### src/rtl/scalar_add_pipe.sv
// rtl/scalar_add_pipe.sv - pipelined add/subtract unit with dest tag and pending flags; SCALAR_ADD_OVF_EN adds o_ovf
module scalar_add_pipe #(
    parameter int         WIDTH   = 64,
    parameter int         LATENCY = 3,
    parameter int         NREG    = 8,
    parameter logic [6:0] ADD_OP  = 7'b0110000,
    parameter logic [6:0] SUB_OP  = 7'b0110001,
    localparam int        DW      = (NREG > 1) ? $clog2(NREG) : 1
) (
    input  logic             clk,
    input  logic             rst,
    input  logic             i_valid,
    input  logic [6:0]       i_instr,
    input  logic [DW-1:0]    i_dest,
    input  logic [WIDTH-1:0] i_sj,
    input  logic [WIDTH-1:0] i_sk,
    output logic             o_valid,
    output logic [DW-1:0]    o_dest,
    output logic [WIDTH-1:0] o_result,
    output logic [NREG-1:0]  o_pending
`ifdef SCALAR_ADD_OVF_EN
    ,
    output logic             o_ovf
`endif
);

    localparam int CW = $clog2(LATENCY + 1);

    logic             w_is_add;
    logic             w_is_sub;
    logic             w_accept;
    logic [WIDTH-1:0] w_opb;
    logic [WIDTH-1:0] w_sum;

    logic [LATENCY-1:0]            r_vld;
    logic [LATENCY-1:0][DW-1:0]    r_dest;
    logic [LATENCY-1:0][WIDTH-1:0] r_res;

    logic [NREG-1:0][CW-1:0] r_cnt;
    logic [NREG-1:0][CW-1:0] w_cnt_nxt;
    logic [NREG-1:0]         w_pend_nxt;
    logic [NREG-1:0]         w_inc;
    logic [NREG-1:0]         w_dec;
    logic [NREG-1:0]         r_pending;

    assign w_is_add = (i_instr == ADD_OP);
    assign w_is_sub = (i_instr == SUB_OP);
    assign w_accept = i_valid && (w_is_add || w_is_sub);

    // Subtract is Sj + ~Sk + 1; the carry out of the MSB falls off the top.
    assign w_opb = w_is_sub ? ~i_sk : i_sk;
    assign w_sum = i_sj + w_opb + WIDTH'(w_is_sub);

`ifdef SCALAR_ADD_OVF_EN
    logic               w_ovf;
    logic [LATENCY-1:0] r_ovf;

    // Overflow: operands (after inverting Sk for subtract) share a sign that the result lost.
    assign w_ovf = (i_sj[WIDTH-1] == w_opb[WIDTH-1]) && (w_sum[WIDTH-1] != i_sj[WIDTH-1]);

    // Overflow flag rides alongside the result; holds with it while idle.
    always_ff @(posedge clk or posedge rst) begin
        if (rst) begin
            r_ovf <= '0;
        end else begin
            if (w_accept) begin
                r_ovf[0] <= w_ovf;
            end
            for (int k = 1; k < LATENCY; k++) begin
                if (r_vld[k-1]) begin
                    r_ovf[k] <= r_ovf[k-1];
                end
            end
        end
    end

    assign o_ovf = r_ovf[LATENCY-1];
`endif

    // Result pipeline: stage 0 captures the sum, each later stage copies only
    // valid entries so the final stage holds its last value while idle.
    always_ff @(posedge clk or posedge rst) begin
        if (rst) begin
            r_vld  <= '0;
            r_dest <= '0;
            r_res  <= '0;
        end else begin
            r_vld[0] <= w_accept;
            if (w_accept) begin
                r_dest[0] <= i_dest;
                r_res[0]  <= w_sum;
            end
            for (int k = 1; k < LATENCY; k++) begin
                r_vld[k] <= r_vld[k-1];
                if (r_vld[k-1]) begin
                    r_dest[k] <= r_dest[k-1];
                    r_res[k]  <= r_res[k-1];
                end
            end
        end
    end

    assign o_valid  = r_vld[LATENCY-1];
    assign o_dest   = r_dest[LATENCY-1];
    assign o_result = r_res[LATENCY-1];

    // Per-register issue and retire events this cycle.
    always_comb begin
        w_inc = '0;
        w_dec = '0;
        for (int d = 0; d < NREG; d++) begin
            w_inc[d] = w_accept && (i_dest == DW'(d));
            w_dec[d] = o_valid && (o_dest == DW'(d));
        end
    end

    // Next in-flight count; a simultaneous issue and retire cancel out.
    always_comb begin
        w_cnt_nxt  = r_cnt;
        w_pend_nxt = '0;
        for (int d = 0; d < NREG; d++) begin
            if (w_inc[d] && !w_dec[d]) begin
                w_cnt_nxt[d] = r_cnt[d] + CW'(1);
            end else if (w_dec[d] && !w_inc[d]) begin
                w_cnt_nxt[d] = r_cnt[d] - CW'(1);
            end
            w_pend_nxt[d] = (w_cnt_nxt[d] != '0);
        end
    end

    // Counters and registered pending flags, derived from the next count so
    // the flag rises the cycle after issue and falls after the output cycle.
    always_ff @(posedge clk or posedge rst) begin
        if (rst) begin
            r_cnt     <= '0;
            r_pending <= '0;
        end else begin
            r_cnt     <= w_cnt_nxt;
            r_pending <= w_pend_nxt;
        end
    end

    assign o_pending = r_pending;

endmodule
### config.mk
export PLATFORM = asap7
export DESIGN_NAME = scalar_add_pipe
export DESIGN_NICKNAME = d
export VERILOG_FILES = /design/src/rtl/scalar_add_pipe.sv
export SDC_FILE = /design/constraint.sdc
export NUM_CORES = 1
export LEC_CHECK = 0
export BUFFER_PORTS_ARGS = -buffer_cell BUFx2_ASAP7_75t_R
export CAP_MARGIN = 20
export CORE_MARGIN = 1
export CORE_UTILIZATION = 44
export CORNER = TC
export DETAILED_ROUTE_END_ITERATION = 7
export PLACE_DENSITY = 0.68
export SETUP_SLACK_MARGIN = 15.0
export SLEW_MARGIN = 15
export SYNTH_ARGS = -nofsm -noshare
export SYNTH_HDL_FRONTEND = slang
export SYNTH_SLANG_ARGS = --single-unit
### constraint.sdc
# times in ps, capacitances in fF
create_clock -name clk -period 850 [get_ports clk]
set_clock_uncertainty 10 [all_clocks]
set_input_delay 42.5 -clock clk [delete_from_list [all_inputs] [get_ports clk]]
set_output_delay 42.5 -clock clk [all_outputs]
set_load 1 [all_outputs]
# Word level (Yosys, flattened, before mapping)
# Cells that the tools add are included.
[op_classes]
addsub = 18
eq_ne = 16
muxes = 17
bitwise = 1
n_reduce_logical = 60
[ops]
columns = ["op", "count"]
rows = [
  ["64-bit by 1-bit adder with 64-bit output", 1],
  ["64-bit adder", 1],
  ["64-bit two-way mux", 1],
  ["64-bit NOT", 1],
  ["1-bit logical AND", 33],
  ["2-bit two-way mux", 16],
  ["3-bit == test (second input constant)", 8],
  ["2-bit by 1-bit adder with 2-bit output (second input constant)", 8],
  ["1-bit zero test", 16],
  ["2-bit nonzero test", 8],
  ["2-bit by 1-bit subtractor with 2-bit output (second input constant)", 8],
  ["7-bit by 6-bit == test with 1-bit output (second input constant)", 2],
  ["3-bit by 2-bit == test with 1-bit output (second input constant)", 4],
  ["3-bit by 1-bit == test with 1-bit output (second input constant)", 2],
  ["3-bit zero test", 2],
  ["1-bit logical OR", 1],
]
[totals]
reg_bits = 228
inputBits = 141
output_inout_bits = 76
elab_cells = 128

# Logic depth before layout (Yosys ltp)
# Gate-level depths: netlist of the first run.
[depth]
word_depth = 9
ltp_mapped = 19
depth_no_buf = 15

# Worst setup path before layout of the first run
# Ideal clock, no wire load.
[synth_timing]
path_type = "input -> register"
start = "input port i_instr[2]"
end = "register r_res[60] in the netlist's numbering"
setup_time_ps = 19.0
arrival_time_ps = 640.3
required_ps = 821.0
setup_slack_ps = 180.6
path_stages = 18
n_path_buf = 4
cell_sequence = "NOR2x1 > AND5x2 > AND2x2 > BUFx2 > BUFx2 > BUFx2 > BUFx2 > AO21x1 > FAx1 > OR3x1 > OA211x2 > AOI221x1 > AND3x1 > OA31x2 > OA31x2 > OA211x2 > OA21x2 > OA31x2"
[synth_between]
elab_chain_cells = 4
word_cells_on_any_way = 7
cone_classes = "add/sub (2); eq/ne (2); mux (1); reduce/logical (2)"
[synth_rtl]
columns = ["item", "line_no", "text"]
rows = [
  ["from (decl)", "13", "input logic [6:0] i_instr,"],
  ["7-bit by 6-bit == test with 1-bit output", "47", "assign w_is_sub = (i_instr == SUB_OP);"],
  ["64-bit two-way mux", "51", "assign w_opb = w_is_sub ? ~i_sk : i_sk;"],
  ["64-bit adder", "52", "assign w_sum = i_sj + w_opb + WIDTH'(w_is_sub);"],
  ["64-bit by 1-bit adder with 64-bit output", "52", ""],
  ["to (signal, indexed assignment)", "97", "r_res[k] <= r_res[k-1];"],
  ["to (decl)", "37", "logic [LATENCY-1:0][WIDTH-1:0] r_res;"],
]
# Parallel ways exist; a longest one is shown, timed or not.
# A chain may end at the register's enable or synchronous reset.

# Final worst setup path of the first run
[layout_timing]
start = "input port i_instr[2]"
end = "register r_res[51] in the netlist's numbering"
# The elaborated chain is that of the path after synthesis.

==> impl_metrics.ini, run 1 <==
[outcome]
status = complete, no violations

[clocking]
postCtsSetupBuffers = 0
cts_max_level = 1
cts_tree = done
cts.clk_slew.worst_paths_ps = 16
holdBufCountCts = 3
clkSinkCount = 228
root_buffer = BUFx8
cts-buffers-inserted = 14
clock_latency_ps = 81
clockBufferDepth = 3
post_cts_resized = 0

[routing]
vias_per_cell = 7.92
via_count = 24600
drtIter0Drc = 672
dr.pass1.iters = 4
wl_mm = 7.50
ant_nets = 0
drc = 0
routedWlPerCell_microns = 2.42

[final_layout]
n_fill_cell = 3843
drive_gt1_frac = 0.365
antenna_cells = 0
final_nets = 2987
syn_to_final_growth_pct = 7.90

[grt]
grt_pass1_wl_mm = 11.4
grt_pass1_vias = 21400
grt-ovfl-total = 0
grt_start_max_net_pins = 130
grtUsageTotal = 0.104

[setup_path]
critPathCaptureType = register
path_buf_inv = 2
crit_cells = 12
crit_path_start_kind = primary input
reg2reg_depth = 4
crit_path_start = i_instr[2]
cp_top_family = compound AO/OA/AOI/OAI gates
crit_path_end = r_res[51]
slowest_delay_ps = 89
path_class = in2reg
cp.required_ps = 899
crit_fanout = 60
worstReg2RegStart = r_vld[1]
cp_slowest_cell = BUFx3
reg2reg_to = o_result[9]
arrival_ps = 568
crit_path_frequent_cell = OA211x2
r2r_slack_ps = 435
path_cells = BUFx2, NOR2x1, AND5x2, BUFx3, AO221x1, AO22x1, AND4x2, OA211x2, OA211x2, AOI211x1, OA211x2, AOI211x1

[synth]
synth_area_leaders = DFFASRHQNx1, XNOR2x2, AO21x1
synth_top_area_frac = 0.271
yosysWarnings = 1
yosysUniqueCellTypes = 47
syn_avg_cell_area_sq_um = 0.123
netlist_area_sq_um = 319
synth-async-reset-ratio = 1.00
yosysTopAreaCell = DFFASRHQNx1
synth.most_common_cell = AO21x1
synth_ff_type = DFFASRHQNx1
synth_common_cells = AO21x1, INVx1, OA21x2
syn_inst = 2590
ys_ff_latch = 228
ys_seq_area_frac = 0.271

[power]
p_switching_w = 0.000356
powerDensity_mw_per_mm2 = 2990
clockPowerShare = 0.233
sequentialPowerShare = 0.348
pwr-share-comb = 0.419
leakage_nw = 249
ir_worst_vdd_mv = 3.10
switching_share = 0.347
internal_power_w = 0.000670
p_total_w = 0.00103

[timing]
worstMarginPinSlew_ps = 265
period_minus_slack_ps = 519
tns_ps = 0
relSlewSlack = 0.173
holdWs_ps = 3.82
setup_viol = 0
hold_viol = 0
grt_setup_unrepaired = false
fin_crit_sh = 0.611
fmax_mhz = 1920
drv_slew = 0

[floorplan]
die_x_microns = 28.9
die_y_microns = 28.9
start_util = 0.444
core_area_sq_um = 717
num_rows = 99
pin_count = 217
die_area_sq_um = 836

[placement]
portBuffers = 216
dpl.hpwl_mm = 5.88
gp_congestion = 0.633

[flow_run]
cap_violations = 0

[hold_path]
hp-class = in2reg
==> worst min path at each step <==
stage / from / end / slack, ps / cells after the start
CTS: i_dest[1] / r_dest[1] / 1 / 3
finish: i_dest[1] / r_dest[1] / 4 / 3
global route: i_dest[1] / r_dest[1] / 0.1 / 3
global placement: r_res[33] / r_res[33] / 48 / 1
detailed placement: r_res[33] / r_res[33] / 48 / 1
floorplan: i_dest[0] / r_dest[0] / 43 / 1
==> cell type report <==
type | instances | area (sq um) | area share
inverters | 265 | 11.7 | 0.0340
repair buffers | 241 | 19.4 | 0.0563
tie cells | 228 | 9.97 | 0.0290
well taps | 248 | 7.23 | 0.0210
clock inverters | 4 | 0.627 | 0.00182
clock buffers | 20 | 5.04 | 0.0147
multi-input cells | 1867 | 204 | 0.592
flip-flops and latches | 228 | 86.4 | 0.251
==> power by group through the flow <==
stage / clock network, W / registers (W) / logic [W]
after floorplan: 0 / 0.000361 / 0.000365
after global placement: 0 / 0.000362 / 0.000422
after detailed placement: 0 / 0.000364 / 0.000426
after CTS: 0.000242 / 0.000358 / 0.000427
after global routing: 0.000251 / 0.000360 / 0.000451
final: 0.000240 / 0.000357 / 0.000430
==> worst min-delay path, stage by stage <==
cell	delay, ps
BUFx2	16
BUFx2	25
OA21x2	26
==> metrics by stage <==
stage          instance area (sq um)  instances  setup WS, ps  utilization
2_1_floorplan                    329       2817           170            -
3_3_place_gp                     336       3068           265        0.469
3_5_place_dp                     336       3068           257        0.469
4_1_cts                          342       3095           344        0.477
5_1_grt                          344       3101           326        0.479
6_report                         344       3101           331        0.479
==> sequential cells by signal, indices dropped and copies added (netlist names) <==
name and flops:
o_dest 3, o_pending 8, o_result 64, r_cnt 16
r_dest 6, r_res 128, r_vld 3
==> cells by family (layout without fill, tap and decap cells) <==
| logic type | Yosys count | after routing | share of synthesized area |
|---|---|---|---|
| AOI/OAI and AO/OA | 841 | 841 | 0.296 |
| xor gates and xnor gates | 212 | 212 | 0.107 |
| adders and majority gates | 16 | 16 | 0.00682 |
| buffers and inverters | 494 | 530 | 0.0901 |
| DFF | 228 | 228 | 0.271 |
| other | 1 | 228 | 0.000137 |
| and+or+nand+nor | 798 | 798 | 0.229 |
==> routing by layer <==
layer	track usage	wire (microns)
M7	0	0
M4	0.0198	810
M6	0	0
M2	0.278	3090
M3	0.192	3400
M5	0.0196	203
==> layout by cell type (no fill, tap or decap), types with 125 or more instances in the layout <==
| cell type | count |
|---|---|
| INVx1 | 261 |
| TIEHIx1 | 228 |
| AO21x1 | 314 |
| DFFASRHQNx1 | 228 |
| OA21x2 | 230 |
| AND3x1 | 125 |
| AND2x2 | 166 |
| XNOR2x2 | 188 |
| BUFx2 | 223 |
| NAND2x1 | 201 |
No activity file was read; power rests on OpenSTA's default activity.
==> run 2: changes to the inputs <==
--- a/config.mk
+++ b/config.mk
@@ -11,7 +11,7 @@
 export CORE_UTILIZATION = 44
 export CORNER = TC
 export DETAILED_ROUTE_END_ITERATION = 7
-export PLACE_DENSITY = 0.68
+export PLACE_DENSITY = 0.7
 export SETUP_SLACK_MARGIN = 15.0
 export SLEW_MARGIN = 15
 export SYNTH_ARGS = -nofsm -noshare
==> constraint.sdc (replaced) <==
# times in ps, capacitances in fF
create_clock -name clk -period 460 [get_ports clk]
set_clock_uncertainty 10 [all_clocks]
set_input_delay 23 -clock clk [delete_from_list [all_inputs] [get_ports clk]]
set_output_delay 23 -clock clk [all_outputs]
set_load 1 [all_outputs]
==> run 2 against run 1 <==
  * Cell area up 4.4%
  * Flip-flop and latch count stayed put
  * Clock power up 73%
  * Setup slack lost 290 ps
  * Total power up 86%
  * Worst hold slack got worse by 2.1 ps
  * Routed wire length increased by 1.9%
==> impl_metrics.ini, run 2 (synthesis gave the netlist of run 1 again) <==
[outcome]
status = complete, no violations

[timing]
fmax_mhz = 2400
hold_viol = 0
grt_setup_unrepaired = false
worstMarginPinSlew_ps = 181
setup_ws_ps = 43.9
relSlewSlack = 0.434
drv_slew = 0
holdWs_ps = 1.69
fin_crit_sh = 0.905
setup_viol = 0
period_minus_slack_ps = 416

[clocking]
clockBufferDepth = 3
cts_max_level = 1
cts.clk_slew.worst_paths_ps = 16
root_buffer = BUFx8
holdBufCountCts = 16
postCtsSetupBuffers = 0
clock_latency_ps = 79
cts-buffers-inserted = 13
clkSinkCount = 228
cts_tree = done

[final_layout]
drive_gt1_frac = 0.402
postLayoutCellArea_sq_um = 359
syn_to_final_growth_pct = 12.7
final_nets = 3160
antenna_cells = 0
regMostFlops = r_res
layout_commonest_cell = AO21x1
layout_common_cells = AO21x1, INVx1, OA21x2, BUFx2
largest_register_ffs = 128

[setup_path]
critPathCaptureType = register
arrival_ps = 477
path_cells = BUFx2, INVx8, AND5x2, BUFx3, BUFx3, AO21x1, AO32x1, OA221x2, AND3x1, AO221x1, OR4x1, OR4x1, OA211x2
cp.required_ps = 520
path_buf_inv = 4
cp_top_family = compound AO/OA/AOI/OAI gates
slowest_delay_ps = 44
crit_path_start_kind = primary input
cp_slowest_cell = OA221x2
path_class = in2reg
crit_fanout = 46

[power]
ir_worst_vdd_mv = 6.00
powerDensity_mw_per_mm2 = 5330
switching_share = 0.343
leakage_nw = 276
pwr-share-comb = 0.438
internal_power_w = 0.00126
sequentialPowerShare = 0.344
p_switching_w = 0.000657
clockPowerShare = 0.217

[floorplan]
die_y_microns = 28.9
start_util = 0.444
core_area_sq_um = 717
pin_count = 217
die_x_microns = 28.9
num_rows = 99
die_area_sq_um = 836

[placement]
place_area_sq_um = 353
dpl.hpwl_mm = 6.19
gp_congestion = 0.614
portBuffers = 216
pre_cts_ws_ps = -31.1

[routing]
dr.pass1.iters = 4
wl_m2_mm = 3.06
drc = 0
wl_m4_microns = 811
top_layer = M5
ant_nets = 0
wl_mm = 7.65
drtIter0Drc = 685
via_count = 25400
m3_length_mm = 3.61
vias_per_cell = 7.75
routedWlPerCell_microns = 2.34

[grt]
grt_start_max_net_pins = 88
grt_pass1_wl_mm = 11.7
grtUsageTotal = 0.106
grt-ovfl-total = 0
grt_pass1_vias = 22300

[hold_path]
hp-class = in2async

[flow_run]
cap_violations = 0
## run 2: changes by cell type in the layout (fill, tap and decap cells not counted), moves of 3 or more
cell / delta
BUFx10: +6
BUFx2: +7
BUFx24: -3
BUFx3: +145
BUFx6f: +19
INVx6: +3
## run 2: worst register-to-register path, stage delays in order (launching register included)
cell	delay (ps)
DFFASRHQNx1	113
INVx3	67
BUFx10	63
NAND2x1	52
OA21x2	25
## run 2: final cells by class
type / instances / area, sq um
tap: 248 / 7.23
timing repair buffer: 415 / 35.0
fill: 3831 / 358
clock inverter: 3 / 0.321
multi-input combinational: 1867 / 204
inverter: 265 / 11.8
clock buffer: 18 / 4.69
sequential: 228 / 86.4
tie: 228 / 9.97
## run 2: metrics by stage
stage | util | instances | total power [W] | setup TNS [ps]
finish | 0.501 | 3272 | 0.00191 | 0
global route | 0.501 | 3272 | 0.00198 | 0
CTS | 0.501 | 3272 | 0.00192 | 0
detailed placement | 0.492 | 3235 | 0.00150 | -653
global placement | 0.492 | 3235 | 0.00149 | -474
floorplan | - | 2817 | 0.00134 | -1782
## run 2: path summary, 6_finish.rpt
check                      startpoint  depth (start not counted)  slack [ps]      endpoint
max                        i_instr[1]                         13          44     r_res[62]
min reg2reg                 r_res[33]                          1          48     r_res[33]
min in group clk              i_sj[1]                          5           6      r_res[1]
max in group asynchronous         rst                          5         368    r_res[111]
max reg2reg                  r_vld[1]                          4         110  o_result[12]
min                               rst                          5           2     r_res[86]
## run 2: routing by layer
metal,global-route usage,vias up
M1,-,9536
M2,0.274,14000
M3,0.207,1675
M4,0.0188,133
M5,0.0165,0
M6,0,0
M7,0,-
## run 2: power by group through the flow
stage	Sequential [W]	Clock, W	Combinational (W)
finish	0.000659	0.000416	0.000839
global route	0.000665	0.000437	0.000877
CTS	0.000660	0.000422	0.000837
detailed placement	0.000672	0	0.000831
global placement	0.000670	0	0.000822
floorplan	0.000666	0	0.000674
==> run 3: changes to the inputs <==
--- a/config.mk
+++ b/config.mk
@@ -11,7 +11,9 @@
 export CORE_UTILIZATION = 44
 export CORNER = TC
 export DETAILED_ROUTE_END_ITERATION = 7
+export HOLD_SLACK_MARGIN = 15.0
 export PLACE_DENSITY = 0.7
+export REMOVE_ABC_BUFFERS = 1
 export SETUP_SLACK_MARGIN = 15.0
 export SLEW_MARGIN = 15
 export SYNTH_ARGS = -nofsm -noshare
==> run 3 against run 2 <==
  * Combinational power is essentially flat
  * Worst hold slack gained 17 ps
  * Final cell count grew 0.58%
  * Critical path depth is the same
  * Clock power is essentially flat
  * First-iteration DRC count shrank 0.73%
  * Count of clock-buffer cells in the layout grew 1
  * Sequential power is essentially flat
  * Global-route usage grew 0.26 points
  * Via count is essentially flat
  * Critical endpoint unchanged
  * Die area is the same
==> impl_metrics.ini, run 3 (synthesis gave the netlist of run 1 again) <==
[power]
powerDensity_mw_per_mm2 = 5310
leakage_nw = 277
p_total_w = 0.00191
ir_worst_vdd_mv = 3.36

[final_layout]
multi_input_area_sq_um = 204
drive_gt1_frac = 0.405
layout_common_cells = AO21x1, INVx1, BUFx2
area.sequential_sq_um = 86.4
antenna_cells = 0
syn_to_final_growth_pct = 13.0
n_fill_cell = 3824
layout_commonest_cell = AO21x1
fin_util = 0.502
regMostFlops = r_res
largest_register_ffs = 128
final_nets = 3179

[routing]
drtIter0Drc = 680
vias_per_cell = 7.70
via_count = 25300
ant_nets = 0
m3_length_mm = 3.78
dr.pass1.iters = 6
wl_m2_mm = 2.95
wl_m4_microns = 820
drc = 0
routedWlPerCell_microns = 2.36
wl_mm = 7.77

[placement]
portBuffers = 216
gp_congestion = 0.641
dpl.hpwl_mm = 6.27

[grt]
grt_pass1_wl_mm = 11.9
grt_use_m4 = 0.0211
grtUsageTotal = 0.108
m2_usage = 0.268
grt_pass1_vias = 22700
grt_start_max_net_pins = 76
grtUsagem3 = 0.219
grt-ovfl-total = 0
busiest_layer = M2

[timing]
worstMarginPinSlew_ps = 178
fmax_mhz = 2260
fin_crit_sh = 0.961
drv_slew = 0
period_minus_slack_ps = 442
tns_ps = 0
relSlewSlack = 0.445
grt_setup_unrepaired = false
hold_viol = 0
setup_viol = 0

[setup_path]
crit_fanout = 75
cp.required_ps = 521
path_buf_inv = 3
cp_slowest_cell = AOI211x1
critPathCaptureType = register
crit_path_start_kind = primary input
path_class = in2reg
crit_path_frequent_cell = OR4x1
r2r_slack_ps = 139
slowest_delay_ps = 50
arrival_ps = 503
path_cells = BUFx2, NOR2x1, AND5x2, BUFx3, BUFx10, AOI211x1, AO22x1, AND4x1, AND2x2, AO221x1, OR4x1, OR4x1, OA211x2
cp_top_family = simple AND/OR/NAND/NOR gates

[floorplan]
die_x_microns = 28.9
start_util = 0.444
die_area_sq_um = 836
num_rows = 99
pin_count = 217
core_area_sq_um = 717
die_y_microns = 28.9

[clocking]
cts-buffers-inserted = 13
cts.clk_slew.worst_paths_ps = 18
clkSinkCount = 228
postCtsSetupBuffers = 0
holdBufCountCts = 24
clock_latency_ps = 79
clockBufferDepth = 3
cts_max_level = 1
cts_tree = done
root_buffer = BUFx8
post_cts_resized = 0

[outcome]
status = complete, no violations

[hold_path]
hp-class = in2reg

[flow_run]
cap_violations = 0
[run 3: cell types whose count changed in the layout (fill, tap and decap cells not counted), moves of 2 or more]
cell    before  now
INVx4        1    3
INVx1      259  261
BUFx2      230  240
INVx6        3    0
BUFx3      155  173
BUFx6f      25   17
[run 3: worst min-delay path, delay by kind of cell]
family                 cells  cell delay [ps]
AO/OA/AOI/OAI              1               22
buffers and inverters      4               77
[run 3: through the flow]
step	hold slack (ps)	worst slack (ps)	std cells	instance area, sq um
3_3_place_gp	31.2	-40.8	3246	353
2_1_floorplan	23.7	-572	2588	312
6_report	19.0	18.0	3291	360
3_5_place_dp	31.7	-44.2	3246	353
5_1_grt	17.7	16.5	3291	360
4_1_cts	17.2	34.7	3291	360
[run 3: worst paths after layout]
kind                       depth (start not counted)  startpoint            to
setup / recovery                                  13  i_instr[2]     r_res[62]
min in group asynchronous                          6         rst  o_result[26]
hold / removal                                     5   i_dest[1]     r_dest[1]
max in group asynchronous                          6         rst   o_result[8]
setup reg to reg                                   4    r_vld[1]  o_result[20]
hold reg to reg                                    1   r_res[33]     r_res[33]
[run 3: routing by layer]
metal / part of all wire / vias to the layer above
M7: 0.00077 / -
M6: 0 / 2
M5: 0.028 / 2
M4: 0.11 / 195
M3: 0.49 / 1673
M2: 0.38 / 13900
M1: - / 9575
[run 3: report_power, final]
| part | internal (W) | total [W] | switching [W] | leakage, nW |
|---|---|---|---|---|
| Sequential | 0.000601 | 0.000660 | 0.0000583 | 37.6 |
| Combinational | 0.000439 | 0.000841 | 0.000402 | 232 |
| Clock | 0.000216 | 0.000413 | 0.000196 | 7.41 |
| Total | 0.00126 | 0.00191 | 0.000657 | 277 |
[run 3: final cells by class]
cell class | count | share of cell area
multi-input cells | 1867 | 0.565
flip-flops and latches | 228 | 0.240
repair buffers | 434 | 0.101
inverters | 265 | 0.0325
tie cells | 228 | 0.0277
well taps | 248 | 0.0201
clock buffers | 19 | 0.0132
clock inverters | 2 | 0.000445
